$ cat src/rtl/if_id_register_if.sv
// rtl/if_id_register_if.sv - IF/ID pipeline register bus: fetch-side inputs, hazard controls, decode-side outputs
interface if_id_register_if;
  logic [31:0] IF_PC;
  logic [31:0] IF_PC4;
  logic [31:0] IF_Inst;
  logic        stall;
  logic        flush;
  logic        ID_is_jump;
  logic [31:0] ID_PC;
  logic [31:0] ID_PC4;
  logic [31:0] ID_Inst;
  logic        ID_valid;
  logic        ID_in_delay_slot;
  logic [4:0]  ID_exc_code;

  modport master (
    output IF_PC, IF_PC4, IF_Inst, stall, flush, ID_is_jump,
    input  ID_PC, ID_PC4, ID_Inst, ID_valid, ID_in_delay_slot, ID_exc_code
  );

  modport slave (
    input  IF_PC, IF_PC4, IF_Inst, stall, flush, ID_is_jump,
    output ID_PC, ID_PC4, ID_Inst, ID_valid, ID_in_delay_slot, ID_exc_code
  );
endinterface

$ cat src/rtl/if_id_register.sv
// rtl/if_id_register.sv - IF/ID pipeline register with stall, flush, delay-slot tracking and AdEL fetch check
// Optional stall/bubble performance counters enabled by defining IF_ID_PERF_CNT_EN.
module if_id_register #(
  parameter logic [31:0] RESET_PC  = 32'h0000_3000,
  parameter logic [31:0] TEXT_BASE = 32'h0000_3000,
  parameter logic [31:0] TEXT_END  = 32'h0000_6FFC,
  parameter logic [4:0]  EXC_ADEL  = 5'd4
) (
  input  logic               clk,
  input  logic               reset,
  if_id_register_if.slave    bus
`ifdef IF_ID_PERF_CNT_EN
  ,
  output logic [31:0]        stall_cnt,
  output logic [31:0]        bubble_cnt
`endif
);

  typedef enum logic {RUN, HOLD} state_t;

  state_t      state;
  logic [31:0] pc_r;
  logic [31:0] pc4_r;
  logic [31:0] inst_r;
  logic        valid_r;
  logic        ds_r;
  logic [4:0]  exc_r;
  logic        fetch_fault;

  assign fetch_fault = (bus.IF_PC[1:0] != 2'b00) || (bus.IF_PC < TEXT_BASE) || (bus.IF_PC > TEXT_END);

  always_ff @(posedge clk) begin
    if (!reset) begin
      state   <= RUN;
      pc_r    <= RESET_PC;
      pc4_r   <= RESET_PC + 32'd4;
      inst_r  <= 32'd0;
      valid_r <= 1'b0;
      ds_r    <= 1'b0;
      exc_r   <= 5'd0;
    end else if (bus.flush) begin
      // PC still loads so EPC logic sees the address being squashed
      state   <= RUN;
      pc_r    <= bus.IF_PC;
      pc4_r   <= bus.IF_PC4;
      inst_r  <= 32'd0;
      valid_r <= 1'b0;
      ds_r    <= 1'b0;
      exc_r   <= 5'd0;
    end else begin
      case (state)
        RUN:     state <= bus.stall ? HOLD : RUN;
        HOLD:    state <= bus.stall ? HOLD : RUN;
        default: state <= RUN;
      endcase
      if (!bus.stall) begin
        pc_r    <= bus.IF_PC;
        pc4_r   <= bus.IF_PC4;
        valid_r <= 1'b1;
        // a bubble in ID cannot own a delay slot
        ds_r    <= bus.ID_is_jump & valid_r;
        inst_r  <= fetch_fault ? 32'd0 : bus.IF_Inst;
        exc_r   <= fetch_fault ? EXC_ADEL : 5'd0;
      end
    end
  end

  assign bus.ID_PC            = pc_r;
  assign bus.ID_PC4           = pc4_r;
  assign bus.ID_Inst          = inst_r;
  assign bus.ID_valid         = valid_r;
  assign bus.ID_in_delay_slot = ds_r;
  assign bus.ID_exc_code      = exc_r;

`ifdef IF_ID_PERF_CNT_EN
  logic [31:0] stall_cnt_r;
  logic [31:0] bubble_cnt_r;

  // saturating: a pinned counter signals overflow rather than wrapping
  always_ff @(posedge clk) begin
    if (!reset) begin
      stall_cnt_r  <= 32'd0;
      bubble_cnt_r <= 32'd0;
    end else begin
      if (bus.stall && !bus.flush && stall_cnt_r != 32'hFFFF_FFFF)
        stall_cnt_r <= stall_cnt_r + 32'd1;
      if (bus.flush && bubble_cnt_r != 32'hFFFF_FFFF)
        bubble_cnt_r <= bubble_cnt_r + 32'd1;
    end
  end

  assign stall_cnt  = stall_cnt_r;
  assign bubble_cnt = bubble_cnt_r;
`endif

endmodule

$ cat src/flat_wrapper.sv
// flat-port wrapper written by rule: the top's interface ports become plain ports
module if_id_register_flat 
#(
  parameter logic [31:0] RESET_PC  = 32'h0000_3000,
  parameter logic [31:0] TEXT_BASE = 32'h0000_3000,
  parameter logic [31:0] TEXT_END  = 32'h0000_6FFC,
  parameter logic [4:0]  EXC_ADEL  = 5'd4
)
  (clk, reset, bus_IF_PC, bus_IF_PC4, bus_IF_Inst, bus_stall, bus_flush, bus_ID_is_jump, bus_ID_PC, bus_ID_PC4, bus_ID_Inst, bus_ID_valid, bus_ID_in_delay_slot, bus_ID_exc_code);
  if_id_register_if bus_i ();
  input  logic clk;
  input  logic reset;
  input wire logic [$bits(bus_i.IF_PC)-1:0] bus_IF_PC;
  input wire logic [$bits(bus_i.IF_PC4)-1:0] bus_IF_PC4;
  input wire logic [$bits(bus_i.IF_Inst)-1:0] bus_IF_Inst;
  input wire logic [$bits(bus_i.stall)-1:0] bus_stall;
  input wire logic [$bits(bus_i.flush)-1:0] bus_flush;
  input wire logic [$bits(bus_i.ID_is_jump)-1:0] bus_ID_is_jump;
  output wire logic [$bits(bus_i.ID_PC)-1:0] bus_ID_PC;
  output wire logic [$bits(bus_i.ID_PC4)-1:0] bus_ID_PC4;
  output wire logic [$bits(bus_i.ID_Inst)-1:0] bus_ID_Inst;
  output wire logic [$bits(bus_i.ID_valid)-1:0] bus_ID_valid;
  output wire logic [$bits(bus_i.ID_in_delay_slot)-1:0] bus_ID_in_delay_slot;
  output wire logic [$bits(bus_i.ID_exc_code)-1:0] bus_ID_exc_code;
  assign bus_i.IF_PC = bus_IF_PC;
  assign bus_i.IF_PC4 = bus_IF_PC4;
  assign bus_i.IF_Inst = bus_IF_Inst;
  assign bus_i.stall = bus_stall;
  assign bus_i.flush = bus_flush;
  assign bus_i.ID_is_jump = bus_ID_is_jump;
  assign bus_ID_PC = bus_i.ID_PC;
  assign bus_ID_PC4 = bus_i.ID_PC4;
  assign bus_ID_Inst = bus_i.ID_Inst;
  assign bus_ID_valid = bus_i.ID_valid;
  assign bus_ID_in_delay_slot = bus_i.ID_in_delay_slot;
  assign bus_ID_exc_code = bus_i.ID_exc_code;
  if_id_register #(.RESET_PC(RESET_PC), .TEXT_BASE(TEXT_BASE), .TEXT_END(TEXT_END), .EXC_ADEL(EXC_ADEL)) u_core (.clk(clk), .reset(reset), .bus(bus_i));
endmodule
$ cat config.mk
export PLATFORM = ihp-sg13g2
export DESIGN_NAME = if_id_register_flat
export DESIGN_NICKNAME = d
export VERILOG_FILES = /design/src/rtl/if_id_register_if.sv /design/src/rtl/if_id_register.sv /design/src/flat_wrapper.sv
export SDC_FILE = /design/constraint.sdc
export NUM_CORES = 1
export LEC_CHECK = 0
export ABC_AREA = 1
export BUFFER_PORTS_ARGS = -buffer_cell sg13g2_buf_2
export CAP_MARGIN = 5
export CORE_ASPECT_RATIO = 0.5
export CORE_MARGIN = 20
export CORE_UTILIZATION = 50
export DETAILED_ROUTE_END_ITERATION = 8
export PLACE_DENSITY = 0.9
export SYNTH_ARGS = -nofsm -noshare
export SYNTH_HDL_FRONTEND = slang
export SYNTH_SLANG_ARGS = --single-unit
export TNS_END_PERCENT = 1
$ cat constraint.sdc
create_clock -name clk -period 1.26 [get_ports clk]
set_input_delay 0.126 -clock clk [delete_from_list [all_inputs] [get_ports clk]]
set_output_delay 0.126 -clock clk [all_outputs]
set_load 0.02 [all_outputs]
==> results of run 1 <==
==> power breakdown <==
group          internal [W]  switching [W]
Combinational      0.000286       0.000446
Sequential          0.00443      0.0000534
Clock               0.00193       0.000946
Total               0.00664        0.00145
==> state kept, by name (all words and copies together), names as in the netlist <==
name                         count
u_core.bus.ID_Inst              32
u_core.bus.ID_PC4               32
u_core.bus.ID_PC                32
u_core.bus.ID_exc_code           1
u_core.bus.ID_in_delay_slot      1
u_core.bus.ID_valid              1
==> worst max-delay path, cell delays in order <==
cell	delay, ns
buf_2	0.12
buf_2	0.14
buf_1	0.16
buf_1	0.19
o21ai_1	0.14
nor3_2	0.12
==> area by class of cell <==
type,count,area (µm²)
flip-flops and latches,99,4850
fillers,732,4390
multi-input cells,260,2580
repair buffers,252,2270
clock buffers,17,749
tie cells,103,748
inverters,63,359
clock inverters,13,70.8
==> cell families after synthesis <==
group	synth area share [%]
flops	57.0
other cells	0.171
compound gates	16.2
buf+inv	12.5
simple gates	14.2
==> stage by stage <==
step           hold slack (ns)  util [%]  power (W)
2_1_floorplan            0.238         -    0.00495
3_3_place_gp             0.274      67.5    0.00521
3_5_place_dp             0.277      67.5    0.00524
4_1_cts                 0.0144      72.6    0.00814
5_1_grt                 0.0171      72.6    0.00833
6_report                0.0311      72.6    0.00809
==> worst paths after layout <==
| path | end | slack, ns |
|---|---|---|
| setup / recovery | u_core.bus.ID_Inst[2]$_SDFFE_PP0N_ | 0.42 |
| hold / removal | u_core.bus.ID_PC4[12]$_SDFFE_PN1P_ | 0.03 |
| setup reg to reg | u_core.bus.ID_Inst[2]$_SDFFE_PP0N_ | 0.66 |
| hold reg to reg | u_core.bus.ID_PC4[21]$_SDFFE_PN0P_ | 0.29 |
==> Yosys cell counts (7+ instances only) <==
master    instances  area (µm²)
dfrbpq_1         99        4850
nand3_1           8        72.6
nor2_2           12         131
buf_8            15         354
inv_1            60         327
nor3_2           30         490
nand2b_1         33         299
buf_4             7         102
nand2_1          14         102
o21ai_1          91         826
a21oi_1          61         553
buf_1            13        94.3
==> metal layers <==
metal | GRT usage [%] | wire length (µm) | vias to the layer above
Metal1 | - | - | 2163
Metal2 | 25.0 | 12400 | 1808
Metal3 | 11.5 | 7110 | 96
Metal4 | 0.285 | 581 | 0
Metal5 | 0 | 0 | -
==> impl_metrics.tcl, run 1 <==
set metrics [dict create \
    run_status "finished, violations left" \
    violations "fanout limit" \
    syn_avg_cell_area_um2 18.3 \
    cap_violations 0 \
    hold_viol_final 0 \
    rows 23 \
    clock_latency_ns 0.29 \
    dp.cells 777 \
    cts_tree "built" \
    grt_util_all_layers_pct 8.78 \
    yosysSeqAreaShare_pct 57.0 \
    period_needed_ns 0.838 \
    io_pins 204 \
    avgRoutedWirePerCell_um 24.9 \
    grt_pass1_wl_um 29400 \
    power_density_nw_per_um2 695 \
    cts.clk_slew.worst_paths_ns 0.03 \
    ant_nets 0 \
    whs_path_depth 3 \
    timing.slew.headroom_pct 89.8 \
    cp_data_required_time_ns 1.42 \
    pre_cts_ws_ns 0.134 \
    cp-startpoint "bus_stall" \
    hold_start "bus_IF_PC4[12]" \
    min_path_type "in -> reg" \
    drive_above_1_share_pct 34.9 \
    htreeDepth 4 \
    ys_types 22 \
    drt_iter0_markers 201 \
    synth_warnings 1 \
    fin_worst_skew_ns 0.00165 \
    p_leak_nw 358 \
    clock_sinks 99 \
    core_um2 16000 \
    grt.overflow.total 0 \
    cts_hold_buffers 0 \
    critPathMaxFanout 8 \
    antenna_found_initial 0 \
    stdcell_count 807 \
    nWellTaps 0 \
    crit_type "in -> reg" \
    ctsResizeCount 0 \
    drt-total-wl_um 20100 \
    rsz0062_at_grt "false" \
    cp.arrival_ns 0.99 \
    antenna_cells 0 \
    synth-seq-cells 99 \
    crit-reg2reg-launch "u_core.bus.ID_Inst[2]$_SDFFE_PP0N_" \
    cts_buffers 17 \
    ir_drop_v 0.0231 \
    synth_ff_type "dfrbpq_1" \
    tightest_slew_ns 0.256 \
    route.detailed.drc 0 \
    place.gp.congestion 0.546 \
    vias 4067 \
    die_w_um 225 \
    grt_max_degree 17 \
    setup_violations 0 \
    slew_violations 0 \
    viasPerCell 5.04 \
    die_area_um2 29700 \
    layout_common_cells "buf_2 (210), dfrbpq_1 (99), tiehi (99)" \
    grt_pass1_vias 4120 \
    finish.instance_area_um2 11600 \
    first_pass_iters 4 \
    areaGrowthSynthToFinish_pct 36.7 \
    place.port_buffers 199 \
    clockBufferDepth 2 \
    post-cts-setup-buffer-count 0 \
    final_nets 897 \
    fin_crit_sh_pct 66.5 \
    cts_root_buf "buf_8" \
    worstSetupStartpointType "primary input" \
    syn-cell-area_um2 8510 \
    drv_fanout 1 \
    fmax_mhz 1190 \
    fin_tns_setup_ns 0 \
    cp-end-kind "flip-flop" \
    setup_ws_ns 0.422 \
    die_h_um 132 \
    syn_inst 464 \
    start_util_pct 53.1 \
    dp_hpwl_um 16700 \
    dpl_cell_area_um2 10800 \
    layout_commonest_cell "buf_2" \
    r2r_cells 3 \
]
Note: power is estimated with default switching activity, not from simulation.
==> inputs of run 2 (changes only) <==
--- a/config.mk
+++ b/config.mk
@@ -5,14 +5,14 @@
 export SDC_FILE = /design/constraint.sdc
 export NUM_CORES = 1
 export LEC_CHECK = 0
-export ABC_AREA = 1
+export ABC_AREA = 0
 export BUFFER_PORTS_ARGS = -buffer_cell sg13g2_buf_2
 export CAP_MARGIN = 5
 export CORE_ASPECT_RATIO = 0.5
 export CORE_MARGIN = 20
-export CORE_UTILIZATION = 50
+export CORE_UTILIZATION = 49
 export DETAILED_ROUTE_END_ITERATION = 8
-export PLACE_DENSITY = 0.9
+export PLACE_DENSITY = 0.89
 export SYNTH_ARGS = -nofsm -noshare
 export SYNTH_HDL_FRONTEND = slang
 export SYNTH_SLANG_ARGS = --single-unit
==> constraint.sdc (replaced) <==
create_clock -name clk -period 0.8 [get_ports clk]
set_input_delay 0.08 -clock clk [delete_from_list [all_inputs] [get_ports clk]]
set_output_delay 0.08 -clock clk [all_outputs]
set_load 0.02 [all_outputs]
==> run 2 against run 1 <==
The flow still finishes with violations (fanout limit). Total power up 59%. Non-clock buffer count grew 63. Critical path depth is 1 higher. Wire length is 18% higher. Setup slack worse by 0.42 ns. Critical endpoint is now u_core.bus.ID_Inst[5]$_SDFFE_PP0N_. Largest cell class unchanged.
==> impl_metrics.tcl, run 2 <==
set metrics [dict create \
    run_status "finished, violations left" \
    violations "fanout limit" \
    place.gp.congestion 0.528 \
    die_area_um2 29200 \
    r2r_slack_ns 0.22 \
    switchingPower_w 0.00225 \
    synth-seq-cells 99 \
    hold_viol_final 0 \
    grt_util_all_layers_pct 10.6 \
    synth_top_area_cell "dfrbpq_1" \
    yosysTopAreaCellShare_pct 59.5 \
    dpl_cell_area_um2 11100 \
    crit-reg2reg-launch "u_core.bus.ID_valid$_SDFFE_PP0N_" \
    min_path_type "in -> reg" \
    period_needed_ns 0.795 \
    yosys-top-cells-count "dfrbpq_1 (99), and2_1 (61), mux2_1 (59)" \
    grt_pass1_wl_um 34300 \
    grt_max_degree 17 \
    setup_violations 0 \
    r2r_cells 4 \
    total_power_w 0.0128 \
    cts.clk_slew.worst_paths_ns 0.03 \
    cap_violations 0 \
    pwr-share-seq_pct 54.4 \
    slew_violations 0 \
    die_h_um 131 \
    core_um2 15800 \
    reg2reg_to "u_core.bus.ID_in_delay_slot$_SDFFE_PP0N_" \
    htreeDepth 4 \
    routed-wl-metal4_um 1640 \
    netlist_top_cells_area "dfrbpq_1 (59%), mux2_1 (13%), and2_1 (6.8%)" \
    top_layer_used "Metal5" \
    cts_buffers 17 \
    p_sw_share_pct 17.5 \
    rsz0062_at_grt "true" \
    combPwrFrac_pct 9.5 \
    hold_start "bus_IF_PC4[22]" \
    cts_tree "built" \
    critPathMaxFanout 8 \
    grt.overflow.total 0 \
    clock_latency_ns 0.29 \
    metal3_length_um 7750 \
    die_w_um 222 \
    route.detailed.drc 0 \
    drt-metal2-wl_um 14300 \
    drt_iter0_markers 357 \
    drt-total-wl_um 23700 \
    final_nets 886 \
    synth_ff_type "dfrbpq_1" \
    avgRoutedWirePerCell_um 29.8 \
    vias 4350 \
    layout_common_cells "buf_2 (214), dfrbpq_1 (99), tiehi (99)" \
    fmax_mhz 1260 \
    critical_path.max_stage_delay_ns 0.21 \
    layout_commonest_cell "buf_2" \
    start_util_pct 51.6 \
    cp-end-kind "flip-flop" \
    worstSetupStartpointType "primary input" \
    drv_fanout 1 \
    whs_path_depth 3 \
    synth_warnings 1 \
    tightest_slew_ns 0.262 \
    first_pass_iters 4 \
    place.port_buffers 199 \
    yosysSeqAreaShare_pct 59.5 \
    syn_inst 387 \
    io_pins 204 \
    nWellTaps 0 \
    ys_types 24 \
    cp.arrival_ns 0.96 \
    crit_type "in -> reg" \
    p_int_w 0.0106 \
    dp_hpwl_um 16500 \
    timing.slew.headroom_pct 89.5 \
    p_leak_nw 331 \
    rows 23 \
    clock_sinks 99 \
    viasPerCell 5.46 \
    worstPathCellList "buf_2 -> nor4_2 -> and3_2 -> buf_8 -> buf_16 -> nand4_1 -> a21oi_1" \
    ant_nets 0 \
    clockBufferDepth 2 \
    power_density_nw_per_um2 1020 \
    grt_pass1_vias 4352 \
    clkPwrFrac_pct 36.2 \
    antenna_found_initial 0 \
    drive_above_1_share_pct 32.4 \
    syn_avg_cell_area_um2 21.1 \
    antenna_cells 0 \
    ir_drop_v 0.0165 \
    fin_crit_sh_pct 99.4 \
    areaGrowthSynthToFinish_pct 53.4 \
    cts_root_buf "buf_8" \
    whs_endpoint "u_core.bus.ID_PC4[22]$_SDFFE_PN0P_" \
    finish.instance_area_um2 12500 \
    fin_worst_skew_ns 0.0000260 \
    cp_data_required_time_ns 0.96 \
    syn-cell-area_um2 8160 \
    yosysMostFrequentCell "dfrbpq_1" \
    slowest_stage "and3_2" \
]
## run 2: cell count changes in the layout (fill, tap and decap cells not counted), moves of 32 or more
cell and delta:
and2_1 +60, mux2_1 +59, dlygate4sd3_1 +36, o21ai_1 -91
inv_1 -58, nand4_1 +32
## run 2: worst max-delay path, delay by kind of cell
kind                   cells  cell delay (ns)
AO/OA/AOI/OAI              1             0.11
AND/OR/NAND/NOR            3             0.50
buffers and inverters      3             0.27
## run 2: per-layer routing
| metal | GRT usage (%) | vias to the layer above |
|---|---|---|
| Metal1 | - | 2116 |
| Metal2 | 30.9 | 2026 |
| Metal3 | 12.6 | 206 |
| Metal4 | 1.13 | 2 |
| Metal5 | 0 | - |
## run 2: logic make-up after synthesis
kind of cell	synth area share (%)
AOI/OAI and AO/OA	3.98
xor gates and xnor gates	0.178
buffers and inverters	5.87
DFF	59.5
muxes	13.1
other	0.178
and+or+nand+nor	17.2
## run 2: worst max-delay path by stage
stage                             start                                  end  slack [ns]
final                     bus_IF_PC[27]   u_core.bus.ID_Inst[5]$_SDFFE_PP0N_       0.005
after global routing      bus_IF_PC[27]   u_core.bus.ID_Inst[5]$_SDFFE_PP0N_      -0.005
after CTS                 bus_IF_PC[31]   u_core.bus.ID_Inst[5]$_SDFFE_PP0N_       0.008
after detailed placement  bus_IF_PC[31]  u_core.bus.ID_Inst[16]$_SDFFE_PP0N_       -0.33
after global placement    bus_IF_PC[31]  u_core.bus.ID_Inst[14]$_SDFFE_PP0N_       -0.27
after floorplan               bus_stall  u_core.bus.ID_Inst[10]$_SDFFE_PP0N_       -0.02
## run 2: final cells by class
type	count	area (µm²)
repair buffers	315	3260
clock inverters	13	70.8
multi-input cells	247	2830
clock buffers	17	749
tie cells	103	748
fillers	556	3300
flip-flops and latches	99	4850
inverters	2	10.9
## run 2: per-stage QoR
step	setup TNS (ns)	cells	util (%)	hold WS (ns)	worst slack, ns
floorplan	-0.486	488	-	0.195	-0.0164
global placement	-16.56	730	70.1	0.263	-0.275
detailed placement	-17.61	730	70.1	0.267	-0.330
CTS	0	795	78.9	0.000209	0.00812
global route	-0.00557	796	79.1	0.0288	-0.00477
finish	0	796	79.1	0.0438	0.00483
## run 2: power by group through the flow
stage / logic (W) / clock network, W / registers (W)
2_1_floorplan: 0.000451 / 0 / 0.00713
3_3_place_gp: 0.00103 / 0 / 0.00702
3_5_place_dp: 0.00105 / 0 / 0.00703
4_1_cts: 0.00118 / 0.00463 / 0.00697
5_1_grt: 0.00130 / 0.00485 / 0.00698
6_report: 0.00122 / 0.00464 / 0.00697
## run 2: repair_timing
item / 4_1_cts / 5_1_grt
endpoints found under the setup margin: 2 / 18
gates resized for setup: 1 / 3
endpoints found under the hold margin: 35 / 1
setup buffers: 0 / 0
hold buffers: 35 / 1
==> inputs of run 3 (changes only) <==
--- a/config.mk
+++ b/config.mk
@@ -5,14 +5,14 @@
 export SDC_FILE = /design/constraint.sdc
 export NUM_CORES = 1
 export LEC_CHECK = 0
-export ABC_AREA = 0
+export ABC_AREA = 1
 export BUFFER_PORTS_ARGS = -buffer_cell sg13g2_buf_2
 export CAP_MARGIN = 5
 export CORE_ASPECT_RATIO = 0.5
 export CORE_MARGIN = 20
-export CORE_UTILIZATION = 49
+export CORE_UTILIZATION = 50
 export DETAILED_ROUTE_END_ITERATION = 8
-export PLACE_DENSITY = 0.89
+export PLACE_DENSITY = 0.9
 export SYNTH_ARGS = -nofsm -noshare
 export SYNTH_HDL_FRONTEND = slang
 export SYNTH_SLANG_ARGS = --single-unit
==> run 3 against run 2 <==
The run still ends with fanout limit unresolved. Critical path type unchanged. Total power grew 2.3%. Sequential cell count did not move. Largest power group unchanged. Fmax grew 12%. First-iteration DRC count increased by 12%. Sequential share of layout area down 1.6 points.
==> impl_metrics.tcl, run 3 (synthesis gave the netlist of run 1 again) <==
set metrics [dict create \
    fin_tns_setup_ns 0 \
    p_leak_nw 322 \
    timing.slew.headroom_pct 92.8 \
    vias 4859 \
    critPathMostFrequentCell "buf_2" \
    slew_violations 0 \
    place.gp.congestion 0.554 \
    clock_latency_ns 0.30 \
    layout_common_cells "buf_2 (216), dfrbpq_1 (99), tiehi (99)" \
    whs_ns 0.0243 \
    start_util_pct 53.1 \
    fin_crit_sh_pct 89.1 \
    cp-end-kind "flip-flop" \
    period_needed_ns 0.713 \
    slowest_stage "buf_2" \
    worstSetupStartpointType "primary input" \
    cts_buffers 17 \
    fill_cells 528 \
    drt_iter0_markers 400 \
    die_w_um 225 \
    dp_hpwl_um 16800 \
    antenna_found_initial 0 \
    stdcell_count 896 \
    dpl_cell_area_um2 11400 \
    cts.clk_slew.worst_paths_ns 0.03 \
    critical_path.max_stage_delay_ns 0.14 \
    io_pins 204 \
    drive_above_1_share_pct 34.9 \
    htreeDepth 4 \
    avgRoutedWirePerCell_um 27.7 \
    worstPathCellList "buf_2 -> buf_2 -> buf_8 -> buf_16 -> buf_1 -> buf_2 -> o21ai_1 -> nor3_2" \
    run_status "finished, violations left" \
    grt_util_all_layers_pct 10.8 \
    grt.overflow.total 0 \
    cp_data_required_time_ns 0.97 \
    hold_viol_final 0 \
    clockBufferDepth 2 \
    seqCellArea_um2 4850 \
    power_density_nw_per_um2 1000 \
    drt-total-wl_um 24800 \
    final_nets 986 \
    drv_fanout 1 \
    ir_drop_v 0.0217 \
    setup_violations 0 \
    post-cts-setup-buffer-count 0 \
    place.port_buffers 199 \
    first_pass_iters 4 \
    min_path_type "in -> reg" \
    areaGrowthSynthToFinish_pct 53.5 \
    grt_pass1_wl_um 35700 \
    die_h_um 132 \
    ant_nets 0 \
    route.detailed.drc 0 \
    layout_commonest_cell "buf_2" \
    grt_max_degree 17 \
    antenna_cells 0 \
    dp.cells 816 \
    cap_violations 0 \
    crit_type "in -> reg" \
    rsz0062_at_grt "false" \
    die_area_um2 29700 \
    finish.instance_area_um2 13100 \
    nWellTaps 0 \
    viasPerCell 5.42 \
    tightest_slew_ns 0.181 \
    core_um2 16000 \
    fmax_mhz 1400 \
    violations "fanout limit" \
    grt_pass1_vias 4739 \
    multi_input_area_um2 2580 \
    fin_worst_skew_ns 0.000449 \
    cts_tree "built" \
    clock_sinks 99 \
    rows 23 \
    critPathMaxFanout 8 \
    cp.arrival_ns 0.88 \
    cts_root_buf "buf_8" \
]
==> run 3: timing repair <==
action | 4_1_cts | 5_1_grt
endpoints found under the setup margin | 0 | 4
hold endpoints to repair | 48 | 2
gates resized for setup | 0 | 1
hold buffers | 48 | 2
==> run 3: through the flow <==
step           setup WS, ns  util, %  total power, W
2_1_floorplan        0.0749        -         0.00779
3_5_place_dp         -0.254     71.3         0.00837
3_3_place_gp        -0.0930     71.2         0.00832
5_1_grt              0.0286     81.5          0.0135
4_1_cts              0.0303     81.3          0.0131
6_report             0.0873     81.5          0.0131
==> run 3: per-layer routing <==
metal / GRT usage (%) / up-vias / routed length (µm)
Metal5: 0 / - / 23
Metal2: 31.1 / 2217 / 14400
Metal4: 1.75 / 8 / 2440
Metal1: - / 2342 / -
Metal3: 12.9 / 292 / 8030
==> run 3: path summary, 6_finish.rpt <==
kind	start	end	slack, ns	cells after the start
setup / recovery	bus_stall	u_core.bus.ID_Inst[11]$_SDFFE_PP0N_	0.09	8
hold / removal	bus_IF_PC[6]	u_core.bus.ID_PC[6]$_SDFFE_PN0P_	0.02	3
setup reg to reg	u_core.bus.ID_Inst[25]$_SDFFE_PP0N_	u_core.bus.ID_Inst[25]$_SDFFE_PP0N_	0.16	3
hold reg to reg	u_core.bus.ID_PC4[25]$_SDFFE_PN0P_	u_core.bus.ID_PC4[25]$_SDFFE_PN0P_	0.28	2
==> run 3: power by group <==
part,internal [W],switching [W]
Combinational,0.000687,0.000809
Clock,0.00304,0.00152
Sequential,0.00697,0.0000908
Total,0.0107,0.00242
==> run 3: area by class of cell <==
class                           instances  share of cell area [%]
Tie cell                              103                    5.72
Inverter                               63                    2.75
Clock buffer                           17                    5.74
Clock inverter                         13                   0.542
Timing Repair Buffer                  341                    28.4
Multi-Input combinational cell        260                    19.8
Sequential cell                        99                    37.1
==> run 3: critical path: cells and delay by family <==
family | cells | cell delay, ns
and+or+nand+nor | 1 | 0.10
AOI/OAI and AO/OA | 1 | 0.11
buffers and inverters | 6 | 0.60
